--- src/rtl/io_bridge_pkg.sv ---
// Shared types and helpers for the lisp_core I/O bridge family.
package io_bridge_pkg;

    typedef enum logic [1:0] {
        IDLE = 2'd0,
        WAIT = 2'd1,
        DONE = 2'd2
    } state_t;

    // Wider than any peripheral bus; users slice the low IO_DATA_BITS.
    localparam logic [63:0] IO_TIMEOUT_FILL = '1;

    function automatic logic [63:0] window_mask(input int lo, input int hi);
        logic [63:0] m;
        m = '0;
        for (int i = 0; i < 64; i++) begin
            if (i >= lo && i <= hi) m[i[5:0]] = 1'b1;
        end
        return m;
    endfunction

endpackage

--- src/rtl/io_channel_mux.sv ---
// Picks the ack bit and read-data slice of one peripheral channel; purely combinational.
// No state and no flow control of its own: the caller owns the handshake.
module io_channel_mux
    import io_bridge_pkg::*;
#(
    parameter int CH_BITS      = 2,
    parameter int IO_DATA_BITS = 16
) (
    input  logic [CH_BITS-1:0]                   channel,
    input  logic [(2**CH_BITS)-1:0]              ack,
    input  logic [(2**CH_BITS)*IO_DATA_BITS-1:0] read_value,
    output logic                                 sel_ack,
    output logic [IO_DATA_BITS-1:0]              sel_data
);

    assign sel_ack  = ack[channel];
    assign sel_data = read_value[int'(channel)*IO_DATA_BITS +: IO_DATA_BITS];

endmodule

--- src/rtl/io_bridge.sv ---
// Memory/peripheral bridge for lisp_core: memory accesses pass with no added latency, I/O takes >= 3 cycles.
// Core is stalled until ack, or until forced completion when IO_BRIDGE_TIMEOUT_EN is defined.
module io_bridge
    import io_bridge_pkg::*;
#(
    parameter int WORD_SIZE      = 20,
    parameter int IO_ADDR_BITS   = 16,
    parameter int INDEX_BITS     = 7,
    parameter int CH_BITS        = 2,
    parameter int IO_DATA_BITS   = 16,
    parameter int TIMEOUT_CYCLES = 15
) (
    input  logic                                 clk,
    input  logic                                 reset_n,
    input  logic [WORD_SIZE-1:0]                 core_addr,
    input  logic [WORD_SIZE-1:0]                 core_write_value,
    input  logic                                 core_write_enable,
    output logic [WORD_SIZE-1:0]                 core_read_value,
    output logic                                 core_stall,
    output logic                                 mem_write_enable,
    input  logic [WORD_SIZE-1:0]                 mem_read_value,
    output logic                                 io_request,
    output logic                                 io_write,
    output logic [CH_BITS-1:0]                   io_channel,
    output logic [INDEX_BITS-1:0]                io_index,
    output logic [IO_DATA_BITS-1:0]              io_write_value,
    input  logic [(2**CH_BITS)-1:0]              io_ack,
    input  logic [(2**CH_BITS)*IO_DATA_BITS-1:0] io_read_value,
    output logic                                 io_timeout
);

    localparam int          WIN_LO   = INDEX_BITS + CH_BITS;
    localparam logic [63:0] WIN_MASK = window_mask(WIN_LO, IO_ADDR_BITS - 1);

    state_t                 state;
    logic                   io_hit;
    logic                   last_was_io;
    logic [WORD_SIZE-1:0]   io_data_q;
    logic                   sel_ack;
    logic [IO_DATA_BITS-1:0] sel_data;

    assign io_hit = ((64'(core_addr) & WIN_MASK) == WIN_MASK);

    assign mem_write_enable = core_write_enable && !io_hit;
    // Gated by reset so an I/O address held during reset does not freeze the core.
    assign core_stall       = reset_n && ((state == IDLE && io_hit) || state == WAIT);
    assign core_read_value  = last_was_io ? io_data_q : mem_read_value;

    io_channel_mux #(
        .CH_BITS      (CH_BITS),
        .IO_DATA_BITS (IO_DATA_BITS)
    ) u_mux (
        .channel    (io_channel),
        .ack        (io_ack),
        .read_value (io_read_value),
        .sel_ack    (sel_ack),
        .sel_data   (sel_data)
    );

    if (WORD_SIZE > IO_DATA_BITS) begin : g_wdata_unused
        logic unused_wdata_hi;
        assign unused_wdata_hi = ^core_write_value[WORD_SIZE-1:IO_DATA_BITS];
    end

`ifdef IO_BRIDGE_TIMEOUT_EN
    localparam int CNT_W = $clog2(TIMEOUT_CYCLES + 1);
    logic [CNT_W-1:0] wait_cnt;
    logic             timeout_q;
    assign io_timeout = timeout_q;
`else
    assign io_timeout = 1'b0;
`endif

    always_ff @(posedge clk or negedge reset_n) begin
        if (!reset_n) begin
            state          <= IDLE;
            io_request     <= 1'b0;
            io_write       <= 1'b0;
            io_channel     <= '0;
            io_index       <= '0;
            io_write_value <= '0;
            io_data_q      <= '0;
            last_was_io    <= 1'b0;
`ifdef IO_BRIDGE_TIMEOUT_EN
            wait_cnt       <= '0;
            timeout_q      <= 1'b0;
`endif
        end else begin
            // Only DONE retires an I/O access without stalling, so this marks the read source.
            if (!core_stall) last_was_io <= (state == DONE);
            case (state)
                IDLE: begin
                    if (io_hit) begin
                        state          <= WAIT;
                        io_request     <= 1'b1;
                        io_write       <= core_write_enable;
                        io_channel     <= core_addr[WIN_LO-1:INDEX_BITS];
                        io_index       <= core_addr[INDEX_BITS-1:0];
                        io_write_value <= core_write_value[IO_DATA_BITS-1:0];
`ifdef IO_BRIDGE_TIMEOUT_EN
                        wait_cnt       <= '0;
`endif
                    end
                end
                WAIT: begin
                    if (sel_ack) begin
                        if (!io_write) io_data_q <= WORD_SIZE'(sel_data);
                        state      <= DONE;
                        io_request <= 1'b0;
                    end
`ifdef IO_BRIDGE_TIMEOUT_EN
                    else if (wait_cnt == CNT_W'(TIMEOUT_CYCLES - 1)) begin
                        io_data_q  <= WORD_SIZE'(IO_TIMEOUT_FILL[IO_DATA_BITS-1:0]);
                        timeout_q  <= 1'b1;
                        state      <= DONE;
                        io_request <= 1'b0;
                    end else begin
                        wait_cnt <= wait_cnt + CNT_W'(1);
                    end
`endif
                end
                DONE:    state <= IDLE;
                default: state <= IDLE;
            endcase
        end
    end

endmodule

--- config.mk ---
export PLATFORM = asap7
export DESIGN_NAME = io_bridge
export DESIGN_NICKNAME = d
export VERILOG_FILES = /design/src/rtl/io_bridge_pkg.sv /design/src/rtl/io_channel_mux.sv /design/src/rtl/io_bridge.sv
export SDC_FILE = /design/constraint.sdc
export NUM_CORES = 1
export LEC_CHECK = 0
export BUFFER_PORTS_ARGS = -buffer_cell BUFx4_ASAP7_75t_R
export CAP_MARGIN = 20
export CORE_MARGIN = 1
export CORE_UTILIZATION = 25
export CORNER = BC
export CTS_CLUSTER_DIAMETER = 30
export CTS_CLUSTER_SIZE = 16
export DETAILED_ROUTE_END_ITERATION = 6
export PLACE_DENSITY = 0.61
export SLEW_MARGIN = 20
export SYNTH_ARGS = -nofsm -noshare
export SYNTH_HDL_FRONTEND = slang
export SYNTH_SLANG_ARGS = --single-unit
--- constraint.sdc ---
# times in ps, capacitances in fF
create_clock -name clk -period 220 [get_ports clk]
set_input_delay 11 -clock clk [delete_from_list [all_inputs] [get_ports clk]]
set_output_delay 11 -clock clk [all_outputs]
set_load 1 [all_outputs]
==> flow_summary.toml <==
[yosys]
syn-cell-area_sq_um = 44.3
synthDistinctLibCells = 24
yosysTopAreaCellShare_pct = 39.4
yosys-top-cells-area = "DFFASRHQNx1, AO21x1, OAI21x1, AND2x2, AO221x1"
yosysSeqAreaShare_pct = 39.4
synth_seq_cells = 46
synth_top_flop_cell = "DFFASRHQNx1"
synthCells = 348
ys_warn_count = 1
synth.avg_cell_area_sq_um = 0.127
async_flop_share_pct = 100
synth_largest_area_cell = "DFFASRHQNx1"

[critical_path]
end_kind = "output port"
path_max_fanout = 37
cp.arrival_ps = 184
r2r_cells = 5
crit_required_ps = 209
cp-start-kind = "register"
path_class = "reg -> out"

[detailed_routing]
m4_length_microns = 138
vias = 4052
via_per_inst = 5.81
drt-initial-drc-count = 101
drt_wl_total_microns = 1280
ant_nets = 0
dr_wl_m3_microns = 568
route.detailed.drc = 0
wl_per_cell_microns = 1.83
dr.pass1.iters = 4
wl_m2_microns = 450

[floorplanning]
fp.dieH_microns = 15.3
rows = 49
start_util_pct = 25.2
die_area_sq_um = 234
pin_count = 181
placeableCoreArea_sq_um = 176
fp.dieW_microns = 15.3

[sta]
finClkSkew_ps = 1.76
finalSetupTns_ps = 0
setup_viol_count_final = 0
min_period_ps = 195
worst_pin_slew_ps = 158
max_freq_mhz = 5130
finalHoldViolations = 0
slew_viol_final = 0
fin_crit_sh_pct = 88.6
maxSlewHeadroom_pct = 50.7
rsz0062_at_grt = "no"

[pwr]
clockPowerShare_pct = 20.9
power.switching_mw = 0.321
power_frac_comb_pct = 42.2
cellPowerDensity_mw_per_mm2 = 14800
pwr-share-seq_pct = 36.9
leakage_nw = 38.8
internal_power_mw = 0.709
max-vdd-ir-drop_uv = 3960
netSwitchingFraction_pct = 31.1
p_total_mw = 1.03

[finish]
drive_gt1_share_pct = 50.6
nFillCells = 856
area_delta_synth_final_pct = 56.9
num-nets-final = 730
antenna_cells = 0

[job]
drv_cap = 0

[place]
place_congestion = 0.554
hpwl_microns = 1030
port-buffer-count = 171

[global_route]
grt_pass1_wl_microns = 2000
grt_usage_pct = 6.72
grt_max_degree = 47
grt_overflow = 0
grt_pass1_vias = 4249

[clock_tree]
cts_root_buf = "BUFx4"
clkLatencyLatePin_ps = 42
cts_max_path_buffers = 2
clk_pin_slew_ps = 19
cts.sinks = 46
post-cts-setup-buffer-count = 0
cts_tree = "done"
cts_made_buffers = 5
cts_htree_levels = 2

[status]
status = "complete, no violations"

[hold_path]
hp-class = "in -> reg"
min_path_cells = 4
## area by class of cell
type / count / area [sq um] / share of cell area [%]
multi-input combinational: 223 / 22.2 / 32.0
timing repair buffer: 228 / 21.8 / 31.4
clock buffer: 7 / 0.977 / 1.41
inverter: 48 / 2.14 / 3.08
sequential: 46 / 17.4 / 25.1
tie: 47 / 2.06 / 2.96
tap: 98 / 2.86 / 4.11
## per-layer routing
layer	GRT usage, %	part of all wire, %
M2	13.7	35
M5	3.63	9.2
M4	2.81	11
M7	0	0
M3	12.9	45
M6	0	0
## power by group through the flow
stage	Sequential (mW)	Combinational (mW)	Clock (mW)
floorplan	0.380	0.258	0
global placement	0.388	0.416	0
detailed placement	0.389	0.420	0
CTS	0.381	0.438	0.220
global route	0.384	0.458	0.229
finish	0.380	0.435	0.215
## worst max-delay path, stage by stage, from the launching register on
cell         delay [ps]
DFFASRHQNx1          41
BUFx3                36
NOR2x1               15
AO21x1               18
BUFx4                18
## sequential cells by signal (all words and copies together), names as in the netlist
signal / flops
last_was_io: 1
io_index: 7
io_request: 1
state: 2
io_write: 1
io_data_q: 16
io_channel: 2
io_write_value: 16
## timing repair
| item | CTS | global route |
|---|---|---|
| endpoints found under the hold margin | 88 | 0 |
| hold buffers | 44 | 0 |
| gates resized for setup | 0 | 0 |
## synthesized netlist by cell type, types with 4 or more instances
cell and count:
AND2x2 33, OAI21x1 33, DFFASRHQNx1 46, NAND2x1 18
INVx1 46, AND4x1 5, NOR2x1 16, AO21x1 62
BUFx2 25, AND3x1 4, AO221x1 16, OA211x2 16
OR2x2 16
## metrics by stage
stage,hold slack [ps],cell area [sq um],worst slack [ps],instances,util (%)
2_1_floorplan,-5.90,46.3,32.8,393,-
3_3_place_gp,29.9,65.3,45.0,646,37.2
3_5_place_dp,31.1,65.3,42.7,646,37.2
4_1_cts,6.16,69.5,25.5,697,39.5
5_1_grt,5.23,69.5,15.4,697,39.5
6_report,7.44,69.5,25.0,697,39.5
## placed cells by master (no fill, tap or decap), types with 2 or more instances in the layout
cell type,instances
AND3x1,4
OA211x2,16
NOR2x1,16
INVx1,46
BUFx4,176
TIEHIx1,46
NAND2x1,18
BUFx3,13
AO21x1,62
AND2x2,33
OAI21x1,33
BUFx12,2
DFFASRHQNx1,46
AO221x1,16
BUFx2,44
AND4x1,5
OR2x2,16
## kinds of logic (layout without fill, tap and decap cells)
kind of cell,count (synthesis),in the layout,synth area share (%)
and+or+nand+nor,92,92,18.3
buffers and inverters,77,283,10.3
AOI/OAI and AO/OA,131,131,31.8
DFF,46,46,39.4
other,2,47,0.197
## path summary, 6_finish.rpt
check | start | to | slack [ps]
worst min register to register | io_request | io_request | 38
worst min-delay path | core_write_value[4] | io_write_value[4] | 7
worst max register to register | io_channel[1] | io_data_q[1] | 40
worst max-delay path | last_was_io | core_read_value[11] | 25
max in group asynchronous | reset_n | io_write_value[10] | 159
min in group asynchronous | reset_n | io_data_q[5] | 24
Note: power is estimated with default switching activity, not from simulation.
